## src/rtl/ycbcr444_to_422_if.sv

```systemverilog
// ycbcr444_to_422_if
//   Pixel bus bundle for the 4:4:4 -> 4:2:2 chroma decimator.
//   Inputs : de_in, hsync_in, vsync_in, y_in[7:0], cb_in[7:0], cr_in[7:0]
//   Outputs: de_out, hsync_out, vsync_out, data_out[15:0] = {Y, C}, phase_out
//   master : source side (drives the 4:4:4 pixel, receives the 4:2:2 stream)
//   slave  : the converter itself
interface ycbcr444_to_422_if;
    logic        de_in;
    logic        hsync_in;
    logic        vsync_in;
    logic [7:0]  y_in;
    logic [7:0]  cb_in;
    logic [7:0]  cr_in;
    logic        de_out;
    logic        hsync_out;
    logic        vsync_out;
    logic [15:0] data_out;
    logic        phase_out;

    modport master (
        output de_in, hsync_in, vsync_in, y_in, cb_in, cr_in,
        input  de_out, hsync_out, vsync_out, data_out, phase_out
    );

    modport slave (
        input  de_in, hsync_in, vsync_in, y_in, cb_in, cr_in,
        output de_out, hsync_out, vsync_out, data_out, phase_out
    );
endinterface

```

## src/rtl/ycbcr444_to_422.sv

```systemverilog
// ycbcr444_to_422
//   Converts a 4:4:4 YCbCr pixel stream into the 16-bit 4:2:2 {Y, C} stream
//   expected by the HDMI transmitter. Chroma is decimated horizontally by 2;
//   DE/HSYNC/VSYNC are delayed by the same fixed 3-clock latency as the data.
//
//   Ports:
//     clk  - pixel clock, rising edge
//     rst  - asynchronous active-high reset
//     bus  - ycbcr444_to_422_if.slave (pixel in, 4:2:2 out, syncs, phase_out)
//
//   Parameters:
//     CB_FIRST - 1: even pixel carries Cb, odd carries Cr; 0: swapped
//     BLANK_Y  - Y driven while de_out is low
//     BLANK_C  - C driven while de_out is low
//
//   Build option:
//     YCBCR422_CHROMA_AVG_EN - defined: pairwise chroma averaging with the odd
//                              partner; undefined: co-sited decimation (even
//                              pixel's own chroma is used, odd chroma dropped).
module ycbcr444_to_422 #(
    parameter bit         CB_FIRST = 1'b1,
    parameter logic [7:0] BLANK_Y  = 8'd16,
    parameter logic [7:0] BLANK_C  = 8'd128
) (
    input  logic              clk,
    input  logic              rst,
    ycbcr444_to_422_if.slave  bus
);

    localparam int unsigned PIX_W = 8;
    localparam int unsigned SUM_W = PIX_W + 1;

    typedef struct packed {
        logic             de;
        logic             hs;
        logic             vs;
        logic             phase;
        logic [PIX_W-1:0] y;
        logic [PIX_W-1:0] cb;
        logic [PIX_W-1:0] cr;
    } pix_t;

    pix_t             s1_q;
    pix_t             s2_q;
    logic             phase_q;
    logic [PIX_W-1:0] hold_q;

    logic [PIX_W-1:0] cb_sel_c;
    logic [PIX_W-1:0] cr_sel_c;
    logic [PIX_W-1:0] first_c;
    logic [PIX_W-1:0] second_c;

`ifdef YCBCR422_CHROMA_AVG_EN
    // Even pixel in stage 2 averages with its odd partner in stage 1; an
    // orphan (no partner) averages with itself, yielding its own chroma.
    logic             partner_ok_c;
    logic [PIX_W-1:0] partner_cb_c;
    logic [PIX_W-1:0] partner_cr_c;
    logic [SUM_W-1:0] cb_sum_c;
    logic [SUM_W-1:0] cr_sum_c;

    assign partner_ok_c = s1_q.de & s1_q.phase;
    assign partner_cb_c = partner_ok_c ? s1_q.cb : s2_q.cb;
    assign partner_cr_c = partner_ok_c ? s1_q.cr : s2_q.cr;
    assign cb_sum_c     = SUM_W'(s2_q.cb) + SUM_W'(partner_cb_c) + SUM_W'(1);
    assign cr_sum_c     = SUM_W'(s2_q.cr) + SUM_W'(partner_cr_c) + SUM_W'(1);
    assign cb_sel_c     = cb_sum_c[SUM_W-1:1];
    assign cr_sel_c     = cr_sum_c[SUM_W-1:1];
`else
    // Co-sited: the even pixel's own chroma is kept, the odd one is dropped.
    assign cb_sel_c     = s2_q.cb;
    assign cr_sel_c     = s2_q.cr;
`endif

    assign first_c  = CB_FIRST ? cb_sel_c : cr_sel_c;
    assign second_c = CB_FIRST ? cr_sel_c : cb_sel_c;

    // Phase counter plus the three pipeline stages; stage 3 is the output.
    always_ff @(posedge clk or posedge rst) begin
        if (rst) begin
            phase_q       <= 1'b0;
            s1_q          <= '0;
            s2_q          <= '0;
            hold_q        <= '0;
            bus.de_out    <= 1'b0;
            bus.hsync_out <= 1'b0;
            bus.vsync_out <= 1'b0;
            bus.phase_out <= 1'b0;
            bus.data_out  <= {BLANK_Y, BLANK_C};
        end else begin
            // Cleared on blanking so every line starts on an even pixel.
            phase_q <= bus.de_in ? ~phase_q : 1'b0;

            s1_q.de    <= bus.de_in;
            s1_q.hs    <= bus.hsync_in;
            s1_q.vs    <= bus.vsync_in;
            s1_q.phase <= phase_q;
            s1_q.y     <= bus.y_in;
            s1_q.cb    <= bus.cb_in;
            s1_q.cr    <= bus.cr_in;

            s2_q <= s1_q;

            // Second chroma of the pair waits here for the odd pixel.
            if (s2_q.de && !s2_q.phase) begin
                hold_q <= second_c;
            end

            bus.de_out    <= s2_q.de;
            bus.hsync_out <= s2_q.hs;
            bus.vsync_out <= s2_q.vs;
            if (s2_q.de) begin
                bus.phase_out <= s2_q.phase;
                bus.data_out  <= {s2_q.y, (s2_q.phase ? hold_q : first_c)};
            end else begin
                bus.phase_out <= 1'b0;
                bus.data_out  <= {BLANK_Y, BLANK_C};
            end
        end
    end

endmodule

```

## src/flat_wrapper.sv

```systemverilog
// flat-port wrapper written by rule: the top's interface ports become plain ports
module ycbcr444_to_422_flat 
#(
    parameter bit         CB_FIRST = 1'b1,
    parameter logic [7:0] BLANK_Y  = 8'd16,
    parameter logic [7:0] BLANK_C  = 8'd128
)
  (clk, rst, bus_de_in, bus_hsync_in, bus_vsync_in, bus_y_in, bus_cb_in, bus_cr_in, bus_de_out, bus_hsync_out, bus_vsync_out, bus_data_out, bus_phase_out);
  ycbcr444_to_422_if bus_i ();
  input  logic clk;
  input  logic rst;
  input wire logic [$bits(bus_i.de_in)-1:0] bus_de_in;
  input wire logic [$bits(bus_i.hsync_in)-1:0] bus_hsync_in;
  input wire logic [$bits(bus_i.vsync_in)-1:0] bus_vsync_in;
  input wire logic [$bits(bus_i.y_in)-1:0] bus_y_in;
  input wire logic [$bits(bus_i.cb_in)-1:0] bus_cb_in;
  input wire logic [$bits(bus_i.cr_in)-1:0] bus_cr_in;
  output wire logic [$bits(bus_i.de_out)-1:0] bus_de_out;
  output wire logic [$bits(bus_i.hsync_out)-1:0] bus_hsync_out;
  output wire logic [$bits(bus_i.vsync_out)-1:0] bus_vsync_out;
  output wire logic [$bits(bus_i.data_out)-1:0] bus_data_out;
  output wire logic [$bits(bus_i.phase_out)-1:0] bus_phase_out;
  assign bus_i.de_in = bus_de_in;
  assign bus_i.hsync_in = bus_hsync_in;
  assign bus_i.vsync_in = bus_vsync_in;
  assign bus_i.y_in = bus_y_in;
  assign bus_i.cb_in = bus_cb_in;
  assign bus_i.cr_in = bus_cr_in;
  assign bus_de_out = bus_i.de_out;
  assign bus_hsync_out = bus_i.hsync_out;
  assign bus_vsync_out = bus_i.vsync_out;
  assign bus_data_out = bus_i.data_out;
  assign bus_phase_out = bus_i.phase_out;
  ycbcr444_to_422 #(.CB_FIRST(CB_FIRST), .BLANK_Y(BLANK_Y), .BLANK_C(BLANK_C)) u_core (.clk(clk), .rst(rst), .bus(bus_i));
endmodule
```

## config.mk

```make
export PLATFORM = ihp-sg13g2
export DESIGN_NAME = ycbcr444_to_422_flat
export DESIGN_NICKNAME = d
export VERILOG_FILES = /design/src/rtl/ycbcr444_to_422_if.sv /design/src/rtl/ycbcr444_to_422.sv /design/src/flat_wrapper.sv
export SDC_FILE = /design/constraint.sdc
export NUM_CORES = 1
export LEC_CHECK = 0
export BUFFER_PORTS_ARGS = -buffer_cell sg13g2_buf_2
export CORE_MARGIN = 25
export CORE_UTILIZATION = 55
export CTS_BUF_LIST = sg13g2_buf_8
export CTS_CLUSTER_DIAMETER = 150
export DETAILED_ROUTE_END_ITERATION = 16
export GPL_TIMING_DRIVEN = 0
export PLACE_DENSITY = 0.89
export SLEW_MARGIN = 20
export SYNTH_ARGS = -nofsm -noshare
export SYNTH_HDL_FRONTEND = slang
export SYNTH_SLANG_ARGS = --single-unit
```

## constraint.sdc

```tcl
create_clock -name clk -period 3.8 [get_ports clk]
set_input_delay 0.38 -clock clk [delete_from_list [all_inputs] [get_ports clk]]
set_output_delay 0.38 -clock clk [all_outputs]
set_load 0.01 [all_outputs]
```

==> metrics.md, run 1 <==
| Metric | Value |
|---|---|
| Post-synthesis xor/xnor area fraction | 0% |
| Syn Std Cell Area | 4730 um2 |
| Max-fanout violation count | 1 |
| Boundary Pins | 49 |
| Vias in the first global route | 1322 |
| PD cells | 325.8 nW/um2 |
| Post-synthesis compound-gate area fraction | 0% |
| H-tree Lvls | 4 |
| Num CTS Buffers | 17 |
| N_diodes | 0 |
| RR Endpoint | u_core.bus.data_out[0] |
| Failing checks | max-fanout violations |
| Initial antenna violation count | 0 |
| Initial DRT Pass Iterations | 4 |
| Syn Area/Cell | 37.54 um2 |
| Net Count, Synth | 155 |
| Hold Path Class | reg2reg |
| Clock latency on the worst-skew pair | 0.22 ns |
| Setup tns final | 0 ns |
| Final min period | 0.9592 ns |
| # setup viols final | 0 |
| IO Port Bufs | 48 |
| Die Footprint | 20370 um2 |
| GP Congestion | 0.5444 |
| Proportion of layout cells with a drive suffix above 1 | 32.58% |
| DRC viols | 0 |
| Root buf cell | buf_8 |
| Crit path launch type | primary input |
| Largest family of logic cells by synthesized area | multiplexers |
| Worst EP arrival | 1.01 ns |
| Crit path kind | in2async |
| Actual slew at the worst max-slew pin | 0.2398 ns |
| Maxcap violations | 0 |
| Req. time, crit path | 3.85 ns |
| Peak VDD IR | 1800 uV |
| R2R depth | 4 |
| Reg2Reg Setup Slack | 2.87 ns |
| Simple-gate portion of the synthesized area | 3.721% |
| CTS tree | done |
| Routed length per instance | 27.90 um |
| R2R Path Start | u_core.s2_q[24] |
| Total Routed Length | 6.167 mm |
| Final Hold Fails | 0 |
| Clock Path Buffers | 2 |
| Synth-to-layout area growth | 21.86% |
| CP bufs+invs | 5 |
| Fin worst setup slack | 2.841 ns |
| Fin nets | 241 |
| Gr ovfl total | 0 |
| Largest stage delay, worst path | 0.24 ns |
| Post-synthesis cell count | 126 |
| Clock sink count | 85 |
| Flip-flop and latch count after synthesis | 85 |
| Yosys warns | 1 |
| Critical Path End | u_core.s1_q[4] |
| Row count | 24 |
| Reg clk slew, reported paths | 0.03 ns |
| Critical path cell sequence | buf_2 -> inv_1 -> buf_1 -> buf_1 -> buf_1 |
| Post-CTS Setup Inserts | 0 |
| Slew Limit Fails | 0 |
| Mux share of post-synthesis cell area | 6.291% |
| Vias per inst | 5.267 |
| Max_slew headroom | 90.43% |
| Vias after detailed routing | 1164 |
| Initial core utilization | 56.58% |
| Pleak | 211.3 nW |
| Status | complete, but fails checks |
| Die height | 142.7 um |
| Total GRT Usage | 4.587% |
| Critical path depth | 5 |
| First-pass GRT wire length | 9.475 mm |
| CP dominant cell by count | buf_1 |
| Final setup skew | 0.003301 ns |
| Register area share after synthesis | 88.03% |
| Largest net degree at the start of global routing | 17 |
| DIE WIDTH | 142.7 um |
| Cells resized by post-CTS repair | 0 |
| CP startpoint | rst |
| RSZ-0062 raised after global routing | no |
| DRT iter0 DRCs | 46 |
| Detail Placement HPWL | 4.372 mm |
| Core area | 8361 um2 |
| Post-synth cell types | 10 |
| Max FO, Critical Path | 8 |
| Final Cycle Share | 25.24% |
| Routed Antenna Nets | 0 |
| CP top delay family | buffers and inverters |
| # Taps | 0 |
| Setup WS pre-CTS | 2.584 ns |
| Setup crit end kind | async pin |
| CTS Hold Bufs | 0 |
| Max Freq | 1043 MHz |
| Slowest CP cell | buf_1 |
-- cell type report --
| type | count | area (um2) |
|---|---|---|
| plain buffers | 3 | 76.20 |
| clock buffers | 17 | 401.0 |
| clock inverters | 11 | 59.88 |
| fillers | 337 | 2596 |
| inverters | 3 | 16.33 |
| multi-input cells | 35 | 473.6 |
| flip-flops and latches | 85 | 4164 |
| repair buffers | 67 | 573.4 |
-- layer usage --
metal | vias to the layer above | global-route usage [%] | wire length [um]
Metal5 | - | 0 | 0
Metal4 | 0 | 0.06964 | 21
Metal3 | 4 | 7.305 | 2786
Metal2 | 497 | 11.44 | 3359
Metal1 | 663 | - | -
-- sequential cells by signal (all words and copies together), names as in the netlist --
name                  count
u_core.bus.phase_out      1
u_core.cr_sel_c           8
u_core.bus.vsync_out      1
u_core.bus.de_out         1
u_core.bus.data_out      16
u_core.phase_q            1
u_core.s2_q              12
u_core.hold_q             8
u_core.cb_sel_c           8
u_core.bus.hsync_out      1
u_core.s1_q              28
-- placed cells by master, fill, tap and decap left out, drive strengths merged --
cell,count
and2,15
dfrbpq,85
nor2b,4
buf,87
inv,14
mux2,16
-- synth_stat cells --
cell type	instances	share of area (%)
mux2_2	4	1.7
buf_16	1	0.96
mux2_1	12	4.6
buf_1	1	0.15
nor2b_1	3	0.58
inv_1	3	0.35
buf_8	1	0.50
nor2b_2	1	0.27
dfrbpq_1	85	88
and2_1	15	2.9
-- worst min path at each step --
stage	from	endpoint	slack, ns	depth (start not counted)
final	u_core.s1_q[6]	u_core.cr_sel_c[6]	0.19	0
after global placement	u_core.s1_q[27]	u_core.s2_q[27]	0.18	0
after global routing	u_core.s1_q[24]	u_core.s2_q[24]	0.19	0
after floorplan	u_core.s2_q[26]	u_core.bus.hsync_out	0.18	0
after CTS	u_core.s1_q[24]	u_core.s2_q[24]	0.19	0
after detailed placement	u_core.s1_q[8]	u_core.cb_sel_c[0]	0.18	0
-- power by group --
part	total [mW]	switching [mW]	internal, mW
Clock	0.551	0.217	0.334
Combinational	0.0687	0.0295	0.0392
Sequential	1.26	0.0109	1.25
-- per-stage QoR --
stage	instances	instance area [um2]	hold WS (ns)	utilization (%)	power, mW
2_1_floorplan	126	4730	0.1836	-	1.307
3_3_place_gp	174	5166	0.1838	61.78	1.334
3_5_place_dp	193	5303	0.1842	63.43	1.337
4_1_cts	221	5764	0.1895	68.95	1.892
5_1_grt	221	5764	0.1927	68.95	1.934
6_report	221	5764	0.1913	68.95	1.878
-- kinds of logic after synthesis --
logic type             count (synthesis)
buffers and inverters                  6
DFF                                   85
muxes                                 16
and+or+nand+nor                       19
Power figures use the tool's default switching activity.
==> run 2: changes to the inputs <==
CORE_UTILIZATION = 54   (was 55)
PLACE_DENSITY = 0.88   (was 0.89)
clock period = 0.9 ns   (was 3.8 ns; I/O delays follow)
==> run 2 against run 1 <==
Compared with the run above: register-to-register slack got worse by 2.8 ns; largest power group unchanged; via count rose by 6.9%; count of clock-buffer cells in the layout did not move; the run still ends with max-fanout violations unresolved; power rose to 4.3 times the previous value; largest cell class unchanged.
==> metrics.md, run 2 (same netlist as run 1, synthesis figures left out) <==
| Metric | Value |
|---|---|
| Status | complete, but fails checks |
| Failing checks | max-fanout violations |
| Largest stage delay, worst path | 0.20 ns (-0.04 ns) |
| Core Util, Final | 73.56% (+4.6 points) |
| Critical path cell sequence | buf_16 -> buf_4 -> nor2b_2 -> buf_8 -> mux2_1 |
| Pleak | 207.5 nW (-1.8%) |
| Initial antenna violation count | 0 (unchanged) |
| Setup crit end kind | register |
| HP Start | u_core.s1_q[24] |
| Crit path launch type | register |
| Min-Delay Path Depth | 0 (unchanged) |
| Die height | 143.6 um (+0.60%) |
| GP Congestion | 0.5041 (-7.4%) |
| Die Footprint | 20620 um2 (+1.2%) |
| First-pass GRT wire length | 10.50 mm (+11%) |
| RSZ-0062 raised after global routing | no |
| Vias in the first global route | 1426 (+7.9%) |
| Initial core utilization | 55.99% (-0.58 points) |
| Clock latency on the worst-skew pair | 0.22 ns (about the same) |
| Routed Antenna Nets | 0 (unchanged) |
| Proportion of layout cells with a drive suffix above 1 | 30.77% (-1.8 points) |
| Clock sink count | 85 (unchanged) |
| Min Hold Slack | 0.1870 ns (-0.004283 ns) |
| R2R depth | 5 (+1) |
| Row count | 24 (unchanged) |
| Root buf cell | buf_8 |
| Vias per inst | 5.036 (-4.4%) |
| Hold path endpoint | u_core.s2_q[24] |
| Largest net degree at the start of global routing | 17 (unchanged) |
| Final min period | 0.8556 ns |
| Slowest CP cell | dfrbpq_1 |
| Worst EP arrival | 0.96 ns (-0.05 ns) |
| PD cells | 1289 nW/um2 (+300%) |
| R2R Path Start | u_core.s2_q[24] |
| Total Power | 8.011 mW (+330%) |
| CTS tree | done |
| Final setup skew | 0.007738 ns (+0.004437 ns) |
| Largest regs | u_core.s1_q: 28 flops, u_core.bus.data_out: 16 flops, u_core.s2_q: 12 flops |
| Reg clk slew, reported paths | 0.03 ns (about the same) |
| H-tree Lvls | 4 (unchanged) |
| Most flops, register | u_core.s1_q |
| Core area | 8448 um2 (+1.0%) |
| Post-CTS Setup Inserts | 0 (unchanged) |
| Req. time, crit path | 1.00 ns (-2.85 ns) |
| DRC viols | 0 (unchanged) |
| Cell area after layout | 6214 um2 (+7.8%) |
| Post-placement cell area | 5302 um2 (about the same) |
| Detail Placement HPWL | 4.454 mm (+1.9%) |
| Gr ovfl total | 0 (unchanged) |
| Max-fanout violation count | 1 (unchanged) |
| Boundary Pins | 49 (unchanged) |
| Max_slew headroom | 90.48% (about the same) |
| Max FO, Critical Path | 8 (unchanged) |
| Most frequent cells in the layout | 85 x dfrbpq_1, 50 x buf_2, 27 x dlygate4sd3_1 |
| Final Cycle Share | 95.07% |
| Clock Path Buffers | 2 (unchanged) |
| Hold Path Class | reg2reg |
| N_diodes | 0 (unchanged) |
| Num CTS Buffers | 17 (unchanged) |
| Max FFs per register | 28 (unchanged) |
| Peak VDD IR | 17110 uV (+850%) |
| DIE WIDTH | 143.6 um (+0.60%) |
| Vias after detailed routing | 1244 (+6.9%) |
| Total GRT Usage | 5.038% (+0.45 points) |
| Reg2Reg Setup Slack | 0.04 ns (-2.83 ns) |
| Setup tns final | 0 ns (unchanged) |
| Crit path kind | reg2reg |
| Total Routed Length | 6.897 mm (+12%) |
| IO Port Bufs | 48 (unchanged) |
| RR Endpoint | u_core.hold_q[0] |
| Routed length per instance | 27.92 um (about the same) |
| Final Hold Fails | 0 (unchanged) |
| DRT iter0 DRCs | 80 (+74%) |
| Slew Limit Fails | 0 (unchanged) |
| Max Freq | 1169 MHz |
| Synth-to-layout area growth | 31.38% |
| # setup viols final | 0 (unchanged) |
| Most common cell after layout, fill and taps aside | dfrbpq_1 |
| Actual slew at the worst max-slew pin | 0.2387 ns (-0.001158 ns) |
| Initial DRT Pass Iterations | 4 (unchanged) |
| Fin nets | 267 (+11%) |
| Maxcap violations | 0 (unchanged) |
| # Taps | 0 (unchanged) |
[run 2: metal layers]
layer | wire (um) | vias to the layer above | track usage [%]
Metal5 | 0 | - | 0
Metal4 | 152 | 0 | 0
Metal3 | 2421 | 13 | 6.524
Metal2 | 4323 | 516 | 14.64
Metal1 | - | 715 | -
[run 2: cell type report]
type | count | area, um2
buffer | 3 | 76.20
clock buffer | 17 | 401.0
inverter | 3 | 21.77
clock inverter | 11 | 59.88
timing repair buffer | 93 | 1018
sequential | 85 | 4164
multi-input combinational | 35 | 473.6
fill | 277 | 2234
[run 2: through the flow]
| step | setup slack (ns) | std cells |
|---|---|---|
| after floorplan | 0.1865 | 126 |
| after global placement | 0.06461 | 174 |
| after detailed placement | -0.1812 | 192 |
| after CTS | 0.01543 | 247 |
| after global routing | 0.003424 | 247 |
| final | 0.04441 | 247 |
[run 2: worst max-delay path by stage]
stage	startpoint	endpoint	slack, ns	cells past startpoint
5_1_grt	u_core.s2_q[24]	u_core.hold_q[0]	0.003	5
4_1_cts	u_core.s2_q[24]	u_core.hold_q[0]	0.02	5
6_report	u_core.s2_q[24]	u_core.hold_q[0]	0.04	5
3_5_place_dp	rst	u_core.s2_q[22]	-0.18	6
2_1_floorplan	u_core.s2_q[27]	u_core.hold_q[0]	0.19	3
3_3_place_gp	rst	u_core.bus.data_out[13]	0.06	2
[run 2: report_power, final]
part	switching [mW]	internal [mW]	total [mW]
clock network	0.915	1.41	2.32
logic	0.140	0.231	0.371
registers	0.0516	5.26	5.32
total	1.11	6.90	8.01
[run 2: timing repair]
action	in CTS	in global routing
setup endpoints to repair	13	22
hold endpoints to repair	27	0
gates resized for setup	1	3
hold buffers	27	0
[run 2: worst max-delay path, delay by kind of cell, from the launching register on]
family	cells	cell delay (ns)
buf+inv	3	0.29
flops	1	0.20
mux	1	0.17
simple gates	1	0.07
==> run 3: changes to the inputs <==
CTS_BUF_LIST = sg13g2_buf_4 sg13g2_buf_8   (was sg13g2_buf_8)
==> run 3 against run 2 <==
Compared with the run above: the flow still finishes with violations (max-fanout violations); core utilization decreased by 0.086 points; power down 0.69%; register-to-register slack better by 0.02 ns; clock skew decreased by 0.0019 ns; critical path type unchanged; largest power group unchanged.
==> metrics.md, run 3 (same netlist as run 1, synthesis figures left out) <==
| Metric | Value |
|---|---|
| Reg clk slew, reported paths | 0.03 ns (about the same) |
| PD cells | 1282 nW/um2 (-0.57%) |
| Part of the power in registers | 66.8% (+0.4 points) |
| Max FFs per register | 28 (unchanged) |
| DIE WIDTH | 143.6 um (unchanged) |
| IO Port Bufs | 48 (unchanged) |
| Boundary Pins | 49 (unchanged) |
| Sw Ratio | 13.71% (-0.10 points) |
| Failing checks | max-fanout violations |
| Max FO, Critical Path | 8 (unchanged) |
| # setup viols final | 0 (unchanged) |
| Root buf cell | buf_4 |
| Die height | 143.6 um (unchanged) |
| DRT iter0 DRCs | 102 (+28%) |
| First-pass GRT wire length | 10.15 mm (-3.3%) |
| Routed Antenna Nets | 0 (unchanged) |
| Core area | 8448 um2 (unchanged) |
| Fin worst setup slack | 0.06284 ns (+0.01843 ns) |
| Final setup skew | 0.005833 ns (-0.001905 ns) |
| Num CTS Buffers | 17 (unchanged) |
| Post-CTS Setup Inserts | 0 (unchanged) |
| Min Hold Slack | 0.1903 ns (+0.003274 ns) |
| Setup tns final | 0 ns (unchanged) |
| Vias after detailed routing | 1267 (+1.8%) |
| Total GRT Usage | 4.839% (-0.20 points) |
| Crit path launch type | register |
| Vias per inst | 5.130 (+1.8%) |
| Slew Limit Fails | 0 (unchanged) |
| N_diodes | 0 (unchanged) |
| Vias in the first global route | 1414 (-0.84%) |
| Most frequent cells in the layout | 84 x dfrbpq_1, 50 x buf_2, 27 x dlygate4sd3_1 |
| Peak VDD IR | 7372 uV (-57%) |
| Largest net degree at the start of global routing | 17 (unchanged) |
| GP Congestion | 0.5041 (unchanged) |
| Internal power | 6.865 mW (-0.57%) |
| Row count | 24 (unchanged) |
| Maxcap violations | 0 (unchanged) |
| Max Freq | 1195 MHz (+2.2%) |
| Synth-to-layout area growth | 31.22% |
| Pleak | 207.2 nW (-0.14%) |
| Initial DRT Pass Iterations | 4 (unchanged) |
| Status | complete, but fails checks |
| Worst EP arrival | 1.05 ns (+0.09 ns) |
| CTS tree | done |
| Hold Path Class | reg2reg |
| Switching power | 1.091 mW (-1.4%) |
| Final Cycle Share | 93.02% (-2.0 points) |
| Crit path kind | reg2reg |
| Final Hold Fails | 0 (unchanged) |
| Final min period | 0.8372 ns (-0.01843 ns) |
| Initial antenna violation count | 0 (unchanged) |
| Setup WS pre-CTS | -0.1812 ns (unchanged) |
| DRC viols | 0 (unchanged) |
| Clock Path Buffers | 2 (unchanged) |
| Fill count | 278 (+0.36%) |
| Most flops, register | u_core.s1_q |
| Clock sink count | 85 (unchanged) |
| Req. time, crit path | 1.11 ns (+0.11 ns) |
| Core Util, Final | 73.48% (-0.086 points) |
| RSZ-0062 raised after global routing | no |
| # Taps | 0 (unchanged) |
| Routed length per instance | 26.85 um (-3.9%) |
| Fin nets | 267 (unchanged) |
| Total Routed Length | 6.631 mm (-3.9%) |
| Clock power share | 28.6% (-0.4 points) |
| Setup crit end kind | register |
| Die Footprint | 20620 um2 (unchanged) |
| Max_slew headroom | 90.34% (-0.14 points) |
| Proportion of layout cells with a drive suffix above 1 | 31.17% (+0.40 points) |
| Initial core utilization | 55.99% (unchanged) |
| Gr ovfl total | 0 (unchanged) |
| Actual slew at the worst max-slew pin | 0.2422 ns (+0.003473 ns) |
| H-tree Lvls | 4 (unchanged) |
| Detail Placement HPWL | 4.454 mm (unchanged) |
| Most common cell after layout, fill and taps aside | dfrbpq_1 |
| Clock latency on the worst-skew pair | 0.33 ns (+0.11 ns) |
| Max-fanout violation count | 1 (unchanged) |
| Comb pwr share | 4.6% (about the same) |
| Largest regs | u_core.s1_q: 28 flops, u_core.bus.data_out: 16 flops, u_core.s2_q: 12 flops |
| Total Power | 7.956 mW (-0.69%) |
==> run 3: cell types whose count changed in the layout (fill, tap and decap cells not counted) <==
cell / before / now
buf_4: 1 / 2
buf_8: 18 / 17
dfrbpq_1: 85 / 84
dfrbpq_2: 0 / 1
==> run 3: layer usage <==
metal,global-route usage [%],wire (um),share of wire (%),vias up
Metal1,-,-,-,715
Metal2,13.58,4168,63,538
Metal3,6.542,2391,36,14
Metal4,0.1149,71,1.1,0
Metal5,0,0,0,-
==> run 3: power by group through the flow <==
stage	combinational (mW)	sequential [mW]	clock, mW
final	0.369	5.31	2.28
after global routing	0.402	5.32	2.48
after CTS	0.368	5.31	2.30
after detailed placement	0.294	5.35	0
after global placement	0.262	5.34	0
after floorplan	0.155	5.35	0
==> run 3: area by class of cell <==
cell class | instances | area, um2 | share of cell area (%)
sequential | 85 | 4166 | 67.11
timing repair buffer | 93 | 1018 | 16.40
multi-input combinational | 35 | 473.6 | 7.629
clock buffer | 17 | 391.9 | 6.314
buffer | 3 | 76.20 | 1.228
clock inverter | 11 | 59.88 | 0.9646
inverter | 3 | 21.77 | 0.3508
==> run 3: path summary, 6_finish.rpt <==
| check | start | end | slack, ns | cells after the start |
|---|---|---|---|---|
| min | u_core.s1_q[24] | u_core.s2_q[24] | 0.19 | 0 |
| max reg2reg | u_core.s2_q[24] | u_core.hold_q[0] | 0.06 | 5 |
| min in group asynchronous | rst | u_core.hold_q[7] | 0.22 | 4 |
| min reg2reg | u_core.s1_q[24] | u_core.s2_q[24] | 0.19 | 0 |
| max | u_core.s2_q[24] | u_core.hold_q[0] | 0.06 | 5 |
| max in group asynchronous | rst | u_core.s2_q[22] | 0.15 | 6 |
==> run 3: repair_timing <==
action                                 4_1_cts  5_1_grt
endpoints found under the hold margin       28        0
gates resized for setup                      1        4
setup endpoints to repair                   14       16
hold buffers                                27        0
pin swaps                                    0        0
==> run 3: through the flow <==
step	instances	cell area, um2
2_1_floorplan	126	4736
3_3_place_gp	174	5171
3_5_place_dp	192	5302
4_1_cts	247	6196
5_1_grt	247	6207
6_report	247	6207
==> run 3: critical path: stages, from the launching register on <==
cell,delay (ns)
dfrbpq_2,0.20
buf_16,0.08
buf_4,0.10
nor2b_2,0.08
buf_8,0.10
mux2_1,0.16
